### src/rtl/mul_pkg.sv
// ---------------------------------------------------------------------------
// mul_pkg
// Shared definitions for the iterative shift-add multiplier:
//   - state_t : controller state encoding (IDLE, RUN, FIN), 2 bits
//   - clog2   : ceiling log2, used to size the step counter
// ---------------------------------------------------------------------------
package mul_pkg;

  typedef enum logic [1:0] {
    IDLE = 2'd0,
    RUN  = 2'd1,
    FIN  = 2'd2
  } state_t;

  // Ceiling log2 of value; clog2(1) = 0, clog2(9) = 4.
  function automatic int clog2(input int value);
    int r;
    int v;
    r = 0;
    v = value - 1;
    while (v > 0) begin
      r = r + 1;
      v = v >> 1;
    end
    return r;
  endfunction

endpackage

### src/rtl/seq_multiplier.sv
// ---------------------------------------------------------------------------
// seq_multiplier
// Iterative shift-add multiplier, responder end of the start/done multiply
// handshake. One operand pair is captured per accepted start; the 2*BW-bit
// product appears BW+1 edges later together with a one-cycle done pulse.
//
// Ports:
//   clk     in   clock, rising edge
//   rst     in   synchronous active-high reset
//   start   in   request, sampled only while idle
//   a       in   [BW-1:0]   multiplicand, valid with start
//   b       in   [BW-1:0]   multiplier, valid with start
//   product out  [2*BW-1:0] registered result, held between done pulses
//   done    out  one-cycle completion pulse
//   busy    out  high from the capture edge until the done edge
// ---------------------------------------------------------------------------
module seq_multiplier
  import mul_pkg::*;
#(
  parameter int BW     = 8,
  parameter bit SIGNED = 1'b0
) (
  input  logic            clk,
  input  logic            rst,
  input  logic            start,
  input  logic [BW-1:0]   a,
  input  logic [BW-1:0]   b,
  output logic [2*BW-1:0] product,
  output logic            done,
  output logic            busy
);

  localparam int PW = 2 * BW;
  localparam int CW = clog2(BW + 1);

  state_t          state_r;
  state_t          state_nxt_s;
  logic [PW-1:0]   mcand_r;     // multiplicand, pre-shifted by the step count
  logic [BW-1:0]   mplier_r;    // multiplier, consumed LSB first
  logic [PW-1:0]   acc_r;
  logic [CW-1:0]   count_r;
  logic            sign_r;
  logic [PW-1:0]   product_r;
  logic            done_r;
  logic            busy_r;

  logic [BW-1:0]   a_mag_s;
  logic [BW-1:0]   b_mag_s;
  logic            sign_in_s;
  logic [PW-1:0]   acc_step_s;
  logic            last_step_s;

  // Operand magnitudes. -2^(BW-1) negates to itself, which read as an
  // unsigned BW-bit value is exactly 2^(BW-1), so no extra bit is needed.
  always_comb begin
    a_mag_s   = a;
    b_mag_s   = b;
    sign_in_s = 1'b0;
    if (SIGNED) begin
      sign_in_s = a[BW-1] ^ b[BW-1];
      if (a[BW-1]) begin
        a_mag_s = ~a + BW'(1);
      end else begin
        a_mag_s = a;
      end
      if (b[BW-1]) begin
        b_mag_s = ~b + BW'(1);
      end else begin
        b_mag_s = b;
      end
    end else begin
      sign_in_s = 1'b0;
    end
  end

  // One shift-add step: accumulate the shifted multiplicand when the
  // current multiplier bit is set.
  always_comb begin
    acc_step_s  = acc_r;
    last_step_s = (count_r == CW'(BW - 1));
    if (mplier_r[0]) begin
      acc_step_s = acc_r + mcand_r;
    end else begin
      acc_step_s = acc_r;
    end
  end

  // Next-state logic.
  always_comb begin
    state_nxt_s = state_r;
    case (state_r)
      IDLE: begin
        if (start) begin
          state_nxt_s = RUN;
        end else begin
          state_nxt_s = IDLE;
        end
      end
      RUN: begin
        if (last_step_s) begin
          state_nxt_s = FIN;
        end else begin
          state_nxt_s = RUN;
        end
      end
      FIN:     state_nxt_s = IDLE;
      default: state_nxt_s = IDLE;
    endcase
  end

  // State register and datapath registers.
  always_ff @(posedge clk) begin
    if (rst) begin
      state_r   <= IDLE;
      mcand_r   <= {PW{1'b0}};
      mplier_r  <= {BW{1'b0}};
      acc_r     <= {PW{1'b0}};
      count_r   <= {CW{1'b0}};
      sign_r    <= 1'b0;
      product_r <= {PW{1'b0}};
      done_r    <= 1'b0;
      busy_r    <= 1'b0;
    end else begin
      state_r <= state_nxt_s;
      done_r  <= 1'b0;
      case (state_r)
        IDLE: begin
          if (start) begin
            mcand_r  <= {{BW{1'b0}}, a_mag_s};
            mplier_r <= b_mag_s;
            acc_r    <= {PW{1'b0}};
            count_r  <= {CW{1'b0}};
            sign_r   <= sign_in_s;
            busy_r   <= 1'b1;
          end
        end
        RUN: begin
          acc_r    <= acc_step_s;
          mcand_r  <= {mcand_r[PW-2:0], 1'b0};
          mplier_r <= {1'b0, mplier_r[BW-1:1]};
          count_r  <= count_r + CW'(1);
        end
        FIN: begin
          if (SIGNED && sign_r) begin
            product_r <= ~acc_r + PW'(1);
          end else begin
            product_r <= acc_r;
          end
          done_r <= 1'b1;
          busy_r <= 1'b0;
        end
        default: begin
          busy_r <= 1'b0;
        end
      endcase
    end
  end

  assign product = product_r;
  assign done    = done_r;
  assign busy    = busy_r;

endmodule

### config.mk
export PLATFORM = ihp-sg13g2
export DESIGN_NAME = seq_multiplier
export DESIGN_NICKNAME = d
export VERILOG_FILES = /design/src/rtl/mul_pkg.sv /design/src/rtl/seq_multiplier.sv
export SDC_FILE = /design/constraint.sdc
export NUM_CORES = 1
export LEC_CHECK = 0
export BUFFER_PORTS_ARGS = -buffer_cell sg13g2_buf_2
export CORE_MARGIN = 20
export CORE_UTILIZATION = 30
export DETAILED_ROUTE_END_ITERATION = 8
export HOLD_SLACK_MARGIN = 0.06
export PLACE_DENSITY = 0.5
export SLEW_MARGIN = 30
export SYNTH_ARGS = -nofsm -noshare
export SYNTH_HDL_FRONTEND = slang
export SYNTH_SLANG_ARGS = --single-unit
### constraint.sdc
create_clock -name clk -period 1.5 [get_ports clk]
set_input_delay 0.075 -clock clk [delete_from_list [all_inputs] [get_ports clk]]
set_output_delay 0.075 -clock clk [all_outputs]
set_load 0.005 [all_outputs]
Word level (Yosys, flattened, before mapping)
Index checks and enable logic that the tools add are counted.

Output and inout bits: 18. Flip-flop bits (word level): 64. Bits of input ports: 19.

Mux-type cells: 15. Reductions and logical operators: 5. Equal/unequal tests: 5. Add/sub/neg operators: 2. Bitwise logic cells: 1.

Operator list (number): 16-bit one-hot mux with 2 select lines (2); 16-bit two-way mux (3); 16-bit adder (1); 8-bit one-hot mux with 2 select lines (1); 8-bit two-way mux (1); 4-bit one-hot mux with 2 select lines (1); 4-bit by 1-bit adder with 4-bit output (second input constant) (1); 4-bit by 3-bit == test with 1-bit output (second input constant) (1); 4-bit two-way mux (1); 2-bit != test (second input constant) (2); 2-bit one-hot mux with 2 select lines (1); 2-bit AND reduction (2); 1-bit two-way mux (3); 3-bit AND reduction (1); 2-bit by 1-bit == test with 1-bit output (second input constant) (1); 2-bit == test (second input constant) (1); 2-bit logical NOT (1); 2-bit two-way mux (1); 1-bit one-hot mux with 2 select lines (1); 2-bit nonzero test (1); 1-bit inverter (1).

Depth between registers and ports, before layout
Gate-level depths: netlist of the first run.

Depth after elaboration: 3. Depth in mapped cells: 11. Mapped depth without buffers: 10.

Worst setup path before layout of the first run
Ideal clock, no wire load.

Path type: reg-to-reg. Start: register mcand_r[2]. End: register acc_r[9]. Setup slack: -0.085 ns. Period minus slack after synthesis: 1.585 ns. Required time: 1.368 ns. Data arrival time: 1.453 ns. Stages on the path, launching flop included: 12. Buffers on the path: 1. Cell sequence: dfrbpq_1 -> buf_8 -> and2_2 -> a21oi_2 -> o21ai_1 -> a221oi_1 -> o21ai_1 -> a221oi_1 -> o21ai_1 -> o21ai_1 -> a21o_1 -> nand4_1.

Word-level cells in the longest chain between the ends: 3.

Ends and longest elaborated chain: start, declared (line seq_multiplier.sv:38) `logic [PW-1:0] mcand_r;`; start signal, assigned (line seq_multiplier.sv:115) `mcand_r <= {PW{1'b0}};`; start signal, assigned (line seq_multiplier.sv:129) `mcand_r <= {{BW{1'b0}}, a_mag_s};`; start signal, assigned (line seq_multiplier.sv:139) `mcand_r <= {mcand_r[PW-2:0], 1'b0};`; 16-bit adder (line seq_multiplier.sv:82) `acc_step_s = acc_r + mcand_r;`; 16-bit two-way mux (line seq_multiplier.sv:81) `if (mplier_r[0]) begin`; 16-bit one-hot mux with 2 select lines (line seq_multiplier.sv:126) `case (state_r)`; end signal, assigned (line seq_multiplier.sv:117) `acc_r <= {PW{1'b0}};`; end signal, assigned (line seq_multiplier.sv:131) `acc_r <= {PW{1'b0}};`; end signal, assigned (line seq_multiplier.sv:138) `acc_r <= acc_step_s;`; end, declared (line seq_multiplier.sv:40) `logic [PW-1:0] acc_r;`.

Every way passes these cells. The select of a mux whose other input is x is not followed. A chain may end at the register's enable or synchronous reset.

Worst setup path in the final report of the first run
Start: register mcand_r[0]. End: register acc_r[8].

Same word-level chain as after synthesis.

==> impl_metrics.yaml, run 1 <==
run_status:
  status: "finished with violations"
  violations: "fanout limit, setup timing"
grt:
  grt_pass1_vias: 3528
  grt_max_degree: 17
  grt_pass1_wl_um: 21000
  overflow: 0
  track_usage_pct: 5.26
  antenna_found_initial: 0
sta:
  tightest_slew_ns: 0.317
  rsz0062_at_grt: "true"
  timing.final.ws_setup_ns: -0.136
  drv_fanout: 1
  period_minus_slack_ns: 1.64
  finalHoldViolCount: 0
  finalSetupViolations: 8
  drv_slew: 0
  finClkSkew_ns: 0.0129
  fin_crit_sh_pct: 109
  max_freq_mhz: 611
  slew_headroom_pct: 87.3
worst_setup_path:
  required_ns: 1.67
  critPathKind: "reg -> reg"
  crit_path_frequent_cell: "o21ai_1"
  cp_top_family: "compound AO/OA/AOI/OAI gates"
  cp.arrival_ns: 1.80
  crit_buf_inv: 4
  end_kind: "register"
  path_cells: "a22oi_1 > or2_1 > o21ai_1 > a221oi_1 > buf_2 > o21ai_1 > a221oi_1 > buf_2 > o21ai_1 > buf_1 > buf_1 > nand3_1 > o21ai_1"
  slowest_delay_ns: 0.19
  worst_setup_path_start_kind: "register"
  path_max_fanout: 4
  cpMaxStageDelayCell: "dfrbpq_1"
  rrSetupSlack_ns: -0.14
power_and_ir_drop:
  vdd_drop_max_v: 0.0107
  switching_share_pct: 15.7
  cellPowerDensity_nw_per_um2: 531
  p_clk_share_pct: 45.8
  power_frac_seq_pct: 49.5
  power.switching_mw: 0.755
  p_leak_nw: 797
  p_comb_share_pct: 4.8
  p_int_mw: 4.04
clock_network:
  cts.sinks: 64
  cts_tree: "built"
  cts_max_path_buffers: 2
  root_buffer: "buf_8"
  clk_latency_ns: 0.30
  cts_inserted_buffers: 17
  clkTransAtPathRegs_ns: 0.03
  htree_levels: 4
die:
  fp.dieW_um: 187
  tap_cells: 0
  die_y_um: 187
  rows: 38
  core_area_sq_um: 21100
  start_util_pct: 30.8
  ios: 37
  die_area_sq_um: 35000
placed_design:
  routabilityCongestion: 0.491
  dp_hpwl_um: 10100
  portBuffers: 36
  place_ws_ns: -0.161
synth:
  syn_inst: 440
  synth_cell_types: 31
  synthesis.area_sq_um: 6490
  synth.avg_cell_area_sq_um: 14.7
  ys_ff_latch: 64
  synth-warning-count: 1
  ys_seq_area_share_pct: 48.3
detailed_routing:
  antenna_left: 0
  drtIter0Drc: 179
  first_pass_iters: 4
  drc: 0
  routedWlPerCell_um: 20.2
  vias_per_cell: 5.36
  vias: 3540
  routed_wl_um: 13300
final_layout:
  final_cell_mix: "buf_1, nand2_1, tiehi"
  utilization_pct: 42.8
  final_nets: 681
  drive_above_1_share_pct: 13.8
  diodes: 0
  nFillCells: 1339
  final_common_cell: "buf_1"
  syn_to_final_growth_pct: 39.3
run:
  drv_cap: 0
min_path:
  hp-class: "in -> reg"
==> final cells by class <==
| cell class | count | area (sq um) | share of cell area, % |
|---|---|---|---|
| timing repair buffer | 164 | 1480 | 16.4 |
| multi-input combinational | 337 | 3110 | 34.4 |
| sequential | 64 | 3150 | 34.9 |
| clock buffer | 17 | 749 | 8.29 |
| tie | 64 | 464 | 5.14 |
| inverter | 14 | 78.0 | 0.863 |
==> path summary, 6_finish.rpt <==
kind                  to        start  cells past startpoint
max reg2reg     acc_r[8]   mcand_r[0]                     13
min                 busy        start                      4
min reg2reg  product[13]  product[13]                      2
max             acc_r[8]   mcand_r[0]                     13
==> state kept, by name (all words and copies together), names as in the netlist <==
signal / flops
mcand_r: 16
count_r: 4
done: 1
acc_r: 16
mplier_r: 8
busy: 1
state_r: 2
product: 16
==> routing by layer <==
metal   global-route usage, %  wire, um
Metal5                      0         8
Metal4                      0       259
Metal3                   8.99      6090
Metal2                   12.4      6960
==> worst min-delay path, cell delays in order <==
cell and delay (ns):
buf_2 0.06, nor2b_1 0.10, nor2_1 0.06, nor2b_1 0.03
==> power by group through the flow <==
stage	sequential, mW	clock [mW]	combinational (mW)
floorplan	2.39	0	0.124
global placement	2.39	0	0.193
detailed placement	2.39	0	0.194
CTS	2.37	2.25	0.223
global route	2.38	2.33	0.259
finish	2.37	2.20	0.228
==> cells by family after synthesis <==
| family | count (synthesis) | synth area share [%] |
|---|---|---|
| DFF | 64 | 48.3 |
| other | 1 | 0.112 |
| xor gates and xnor gates | 12 | 2.68 |
| buffers and inverters | 38 | 4.14 |
| AOI/OAI and AO/OA | 132 | 20.5 |
| and+or+nand+nor | 193 | 24.2 |
==> stage by stage <==
stage               hold slack [ns]  instance area [sq um]  cells  total power [mW]  TNS (ns)
floorplan                     0.189                   6950    503              2.51    -0.174
global placement              0.260                   7730    602              2.58    -0.547
detailed placement            0.266                   7730    602              2.59    -0.779
CTS                          0.0758                   8880    651              4.84    -0.461
global route                 0.0882                   9040    660              4.97     -1.97
finish                       0.0861                   9040    660              4.80    -0.779
==> timing repair <==
action	CTS	global route
setup buffers	15	10
endpoints found under the hold margin	18	0
resized for setup	8	16
hold buffers	17	0
pin swaps	12	21
endpoints found under the setup margin	7	10
==> synth_stat cells <==
| cell type | number | area, sq um |
|---|---|---|
| a21o_1 | 16 | 203 |
| a21oi_1 | 54 | 490 |
| a21oi_2 | 1 | 14.5 |
| a221oi_1 | 8 | 116 |
| a22oi_1 | 16 | 174 |
| and2_1 | 6 | 54.4 |
| and2_2 | 1 | 10.9 |
| and3_1 | 1 | 12.7 |
| and3_2 | 1 | 12.7 |
| and4_1 | 2 | 29.0 |
| buf_1 | 23 | 167 |
| buf_8 | 1 | 23.6 |
| dfrbpq_1 | 64 | 3140 |
| inv_1 | 13 | 70.8 |
| inv_2 | 1 | 7.26 |
| nand2_1 | 83 | 602 |
| nand2b_1 | 2 | 18.1 |
| nand3_1 | 5 | 45.4 |
| nand3b_1 | 6 | 76.2 |
| nand4_1 | 5 | 54.4 |
| nor2_1 | 53 | 385 |
| nor2_2 | 1 | 10.9 |
| nor2b_1 | 2 | 18.1 |
| nor3_1 | 15 | 136 |
| nor4_1 | 3 | 32.7 |
| o21ai_1 | 37 | 336 |
| or2_1 | 5 | 45.4 |
| or3_1 | 2 | 25.4 |
| tiehi | 1 | 7.26 |
| xnor2_1 | 8 | 116 |
| xor2_1 | 4 | 58.1 |
(Power assumes the default switching activity.)
==> run 2: changes to the inputs <==
- ABC_AREA: not set -> 1
- MAX_ROUTING_LAYER: not set -> Metal4
- PLACE_DENSITY: 0.5 -> 0.51
==> impl_metrics.yaml, run 2 <==
run_status:
  violations: "fanout limit, setup timing"
  status: "finished with violations"
grt:
  grt_max_degree: 17
  overflow: 0
  grt_pass1_wl_um: 18800
  antenna_found_initial: 0
  grt_pass1_vias: 3246
  track_usage_pct: 6.94
detailed_routing:
  wl_metal3_um: 4880
  first_pass_iters: 4
  drt-metal2-wl_um: 6460
  vias_per_cell: 4.89
  drc: 0
  routedWlPerCell_um: 18.6
  antenna_left: 0
  routed_wl_um: 11500
  wl_metal4_um: 189
  vias: 3031
  drtIter0Drc: 106
synth:
  synth_common_cells: "o21ai_1, dfrbpq_1, nand2_1"
  synth-xor-area-share_pct: 0.970
  ys.flop_type: "dfrbpq_1"
  synth_most_common_cell: "o21ai_1"
  synth_area_leaders: "dfrbpq_1, o21ai_1, nand2_1"
  yosysTopAreaCellShare_pct: 52.4
  synthesis.area_sq_um: 5980
  synth_top_area_cell: "dfrbpq_1"
  synth-warning-count: 1
  ys_seq_area_share_pct: 52.4
  ys_ff_latch: 64
  synth.avg_cell_area_sq_um: 14.7
  syn_inst: 406
  synth_compound_area_share_pct: 17.4
  synthSimpleGateAreaFrac_pct: 22.5
  synth_cell_types: 20
  synth_comb_area_leader: "simple AND/OR/NAND/NOR gates"
  synth_mux_area_share_pct: 0
sta:
  fin_crit_sh_pct: 117
  slew_headroom_pct: 91.0
  tightest_slew_ns: 0.225
  max_freq_mhz: 568
  rsz0062_at_grt: "true"
  timing.final.ws_setup_ns: -0.261
  finalSetupViolations: 6
  period_minus_slack_ns: 1.76
  finClkSkew_ns: 0.0102
  drv_slew: 0
  finalHoldViolCount: 0
  drv_fanout: 1
  fin_tns_setup_ns: -0.939
clock_network:
  cts_max_path_buffers: 2
  cts_inserted_buffers: 17
  clk_latency_ns: 0.30
  root_buffer: "buf_8"
  clkTransAtPathRegs_ns: 0.03
  cts_tree: "built"
  htree_levels: 4
  cts.sinks: 64
power_and_ir_drop:
  cellPowerDensity_nw_per_um2: 595
  finalPower_mw: 5.00
  vdd_drop_max_v: 0.00682
  p_leak_nw: 719
placed_design:
  place_ws_ns: -0.150
  portBuffers: 36
  dpl_cell_area_sq_um: 7070
  routabilityCongestion: 0.602
  dp_hpwl_um: 8310
min_path:
  hold_depth: 4
  hp-class: "in -> reg"
final_layout:
  syn_to_final_growth_pct: 40.3
  post-route-cell-area_sq_um: 8400
  final_cell_mix: "buf_1, o21ai_1, tiehi"
  final_common_cell: "buf_1"
  diodes: 0
  final_nets: 626
  nFillCells: 1193
  drive_above_1_share_pct: 12.1
die:
  ios: 37
  fp.dieW_um: 181
  core_area_sq_um: 19100
  die_y_um: 181
  die_area_sq_um: 32800
  start_util_pct: 31.3
  tap_cells: 0
  rows: 36
worst_setup_path:
  worst_setup_path_start_kind: "register"
  slowest_delay_ns: 0.20
  end_kind: "register"
  required_ns: 1.67
  rrSetupSlack_ns: -0.26
  cp.arrival_ns: 1.93
  path_max_fanout: 3
  cpMaxStageDelayCell: "dfrbpq_2"
  path_cells: "nor2_2 > o21ai_1 > nand2_2 > nand2_2 > nand2_2 > nand2_2 > nand2_2 > nand2b_2 > nand3b_1 > nand2_2 > buf_1 > nand3_1 > nand2_2 > nand3_1 > nand2_2 > nand3_1 > nand2_2 > nand2_2 > nand2b_2 > nand3_1 > nand2_1"
  critPathKind: "reg -> reg"
  reg2reg_depth: 21
  crit_path_frequent_cell: "nand2_2"
run:
  drv_cap: 0
[run 2: through the flow]
step                      std cells  util [%]  hold WS (ns)
final                           620      43.9        0.0712
after global routing            620      43.9        0.0830
after CTS                       627      44.1        0.0686
after detailed placement        546      36.9         0.257
after global placement          546      36.9         0.252
after floorplan                 469         -         0.185
[run 2: cells by family (layout without fill, tap and decap cells)]
kind of cell           Yosys count  in the layout
buffers and inverters           65            216
XOR/XNOR                         4              4
flip-flops                      64             64
AND/OR/NAND/NOR                159            159
AO/OA/AOI/OAI                  113            113
other                            1             64
[run 2: cell type report]
type                    count  area [sq um]  share of cell area, %
flip-flops and latches     64          3140                   37.4
multi-input cells         276          2450                   29.2
repair buffers            137          1220                   14.6
clock buffers              32           858                   10.2
tie cells                  64           464                   5.53
inverters                  47           256                   3.05
[run 2: per-layer routing]
| metal | GRT usage (%) | share of wire, % |
|---|---|---|
| Metal2 | 12.4 | 56 |
| Metal3 | 8.02 | 42 |
| Metal4 | 0.0818 | 1.6 |
| Metal5 | - | 0 |
[run 2: critical path, delay by kind of cell, from the launching register on]
kind                   cells  cell delay, ns
AOI/OAI and AO/OA          1            0.13
buffers and inverters      1            0.07
DFF                        1            0.20
and+or+nand+nor           19            1.25
[run 2: worst paths after layout]
path,start,to
worst min-delay path,rst,acc_r[15]
worst min register to register,count_r[3],count_r[3]
worst max register to register,mcand_r[1],acc_r[14]
worst max-delay path,mcand_r[1],acc_r[14]
[run 2: repair_timing]
action / CTS / global route
resized for setup: 2 / 2
pin swaps: 2 / 6
endpoints found under the setup margin: 4 / 10
endpoints found under the hold margin: 18 / 0
setup buffers: 32 / 6
hold buffers: 17 / 0
[run 2: where the power goes]
| part | internal [mW] | switching (mW) |
|---|---|---|
| Sequential | 2.37 | 0.0200 |
| Combinational | 0.106 | 0.138 |
| Clock | 1.71 | 0.659 |
| Total | 4.18 | 0.817 |
==> run 3: changes to the inputs <==
- clock period: 1.5 -> 1.53 ns (I/O delays scaled with it)
==> impl_metrics.yaml, run 3 (synthesized netlist as in run 2, its figures left out) <==
run_status:
  status: "finished with violations"
  violations: "fanout limit, setup timing"
worst_setup_path:
  crit-reg2reg-launch: "acc_r[0]"
  worst_setup_path_start_kind: "register"
  r2r-end: "acc_r[14]"
  rrSetupSlack_ns: -0.11
  end_kind: "register"
  path_max_fanout: 3
  reg2reg_depth: 20
  required_ns: 1.71
  cp.arrival_ns: 1.82
  critPathKind: "reg -> reg"
power_and_ir_drop:
  p_leak_nw: 717
  p_clk_share_pct: 47.2
  power.switching_mw: 0.789
  cellPowerDensity_nw_per_um2: 582
  vdd_drop_max_v: 0.00426
  p_int_mw: 4.10
  p_comb_share_pct: 4.9
  switching_share_pct: 16.1
  power_frac_seq_pct: 48.0
  finalPower_mw: 4.89
die:
  start_util_pct: 31.3
  rows: 36
  die_y_um: 181
  fp.dieW_um: 181
  core_area_sq_um: 19100
  tap_cells: 0
  ios: 37
  die_area_sq_um: 32800
detailed_routing:
  vias: 3102
  antenna_left: 0
  drc: 0
  routed_wl_um: 11400
  drtIter0Drc: 81
  routedWlPerCell_um: 18.5
  first_pass_iters: 4
  vias_per_cell: 5.04
placed_design:
  routabilityCongestion: 0.603
  portBuffers: 36
  dp_hpwl_um: 8330
clock_network:
  cts.sinks: 64
  htree_levels: 4
  cts_inserted_buffers: 17
  cts_max_path_buffers: 2
  clkTransAtPathRegs_ns: 0.03
  cts_tree: "built"
  clk_latency_ns: 0.30
  root_buffer: "buf_8"
grt:
  grt_max_degree: 17
  overflow: 0
  track_usage_pct: 7.02
  grt_pass1_wl_um: 19200
  grt_pass1_vias: 3257
  antenna_found_initial: 0
min_path:
  hold_depth: 4
  hp-class: "in -> reg"
  hold_end: "acc_r[14]"
  holdCritStartpoint: "rst"
sta:
  fin_crit_sh_pct: 107
  tightest_slew_ns: 0.219
  drv_slew: 0
  rsz0062_at_grt: "true"
  timing.final.ws_setup_ns: -0.109
  finClkSkew_ns: 0.00994
  finalSetupViolations: 5
  slew_headroom_pct: 91.3
  drv_fanout: 1
  finalHoldViolCount: 0
  period_minus_slack_ns: 1.64
  max_freq_mhz: 610
final_layout:
  drive_above_1_share_pct: 14.0
  nFillCells: 1194
  final_nets: 622
  utilization_pct: 43.9
  diodes: 0
  final_cell_mix: "buf_1, o21ai_1, tiehi"
  final_common_cell: "buf_1"
  syn_to_final_growth_pct: 40.4
run:
  drv_cap: 0
[run 3: cell count changes in the layout (fill, tap and decap cells not counted)]
cell,previous run,this run
nand2_1,56,47
nand2_2,14,23
buf_1,97,92
buf_2,37,39
buf_4,1,0
dfrbpq_1,61,60
dfrbpq_2,3,4
[run 3: how the worst max path moves through the flow]
stage | startpoint | endpoint | cells after the start
floorplan | mcand_r[0] | acc_r[14] | 20
global placement | mcand_r[1] | acc_r[14] | 20
detailed placement | mcand_r[1] | acc_r[14] | 20
CTS | mcand_r[0] | acc_r[14] | 20
global route | acc_r[0] | acc_r[15] | 22
finish | acc_r[0] | acc_r[14] | 20
[run 3: layout make-up]
cell class | count | area [sq um] | share of cell area (%)
Tie cell | 64 | 464 | 5.53
Multi-Input combinational cell | 276 | 2490 | 29.6
Inverter | 47 | 256 | 3.05
Clock buffer | 32 | 858 | 10.2
Sequential cell | 64 | 3140 | 37.4
Timing Repair Buffer | 133 | 1190 | 14.2
[run 3: metal layers]
metal	GRT usage [%]	wire length, um
Metal2	12.6	6360
Metal3	8.13	4870
Metal4	0	182
Metal5	-	0
[run 3: worst max-delay path: stages (launching register included)]
cell,delay [ns]
dfrbpq_2,0.19
nand2_2,0.05
o21ai_1,0.13
nand2_2,0.08
nand2_2,0.04
nand2_2,0.06
nand2_2,0.05
nand2_2,0.07
nand2b_2,0.04
nand3b_1,0.11
nand2_2,0.05
nand3_1,0.11
nand2_2,0.05
nand3_1,0.11
nand2_2,0.05
nand3_1,0.11
nand2_2,0.06
nand2_2,0.05
nand2b_2,0.03
nand3_1,0.06
nand2_1,0.04
[run 3: repair_timing]
item | in CTS | in global routing
endpoints found under the setup margin | 4 | 11
hold buffers | 17 | 0
pin swaps | 4 | 5
setup buffers | 34 | 9
endpoints found under the hold margin | 18 | 0
resized for setup | 3 | 12
gates cloned | 0 | 0
[run 3: power by group through the flow]
stage / logic (mW) / registers [mW] / clock network (mW)
final: 0.237 / 2.35 / 2.31
after global routing: 0.270 / 2.35 / 2.43
after CTS: 0.237 / 2.34 / 2.35
after detailed placement: 0.207 / 2.36 / 0
after global placement: 0.205 / 2.36 / 0
after floorplan: 0.139 / 2.36 / 0
[run 3: stage by stage]
step / setup WS [ns] / hold WS [ns] / instance area, sq um / TNS [ns] / std cells
detailed placement: -0.114 / 0.263 / 7050 / -0.338 / 544
global placement: -0.0716 / 0.255 / 7050 / -0.147 / 544
global route: -0.302 / 0.117 / 8400 / -1.38 / 616
CTS: -0.100 / 0.0810 / 8440 / -0.597 / 627
floorplan: -0.0246 / 0.187 / 6440 / -0.0246 / 469
finish: -0.109 / 0.0947 / 8400 / -0.332 / 616
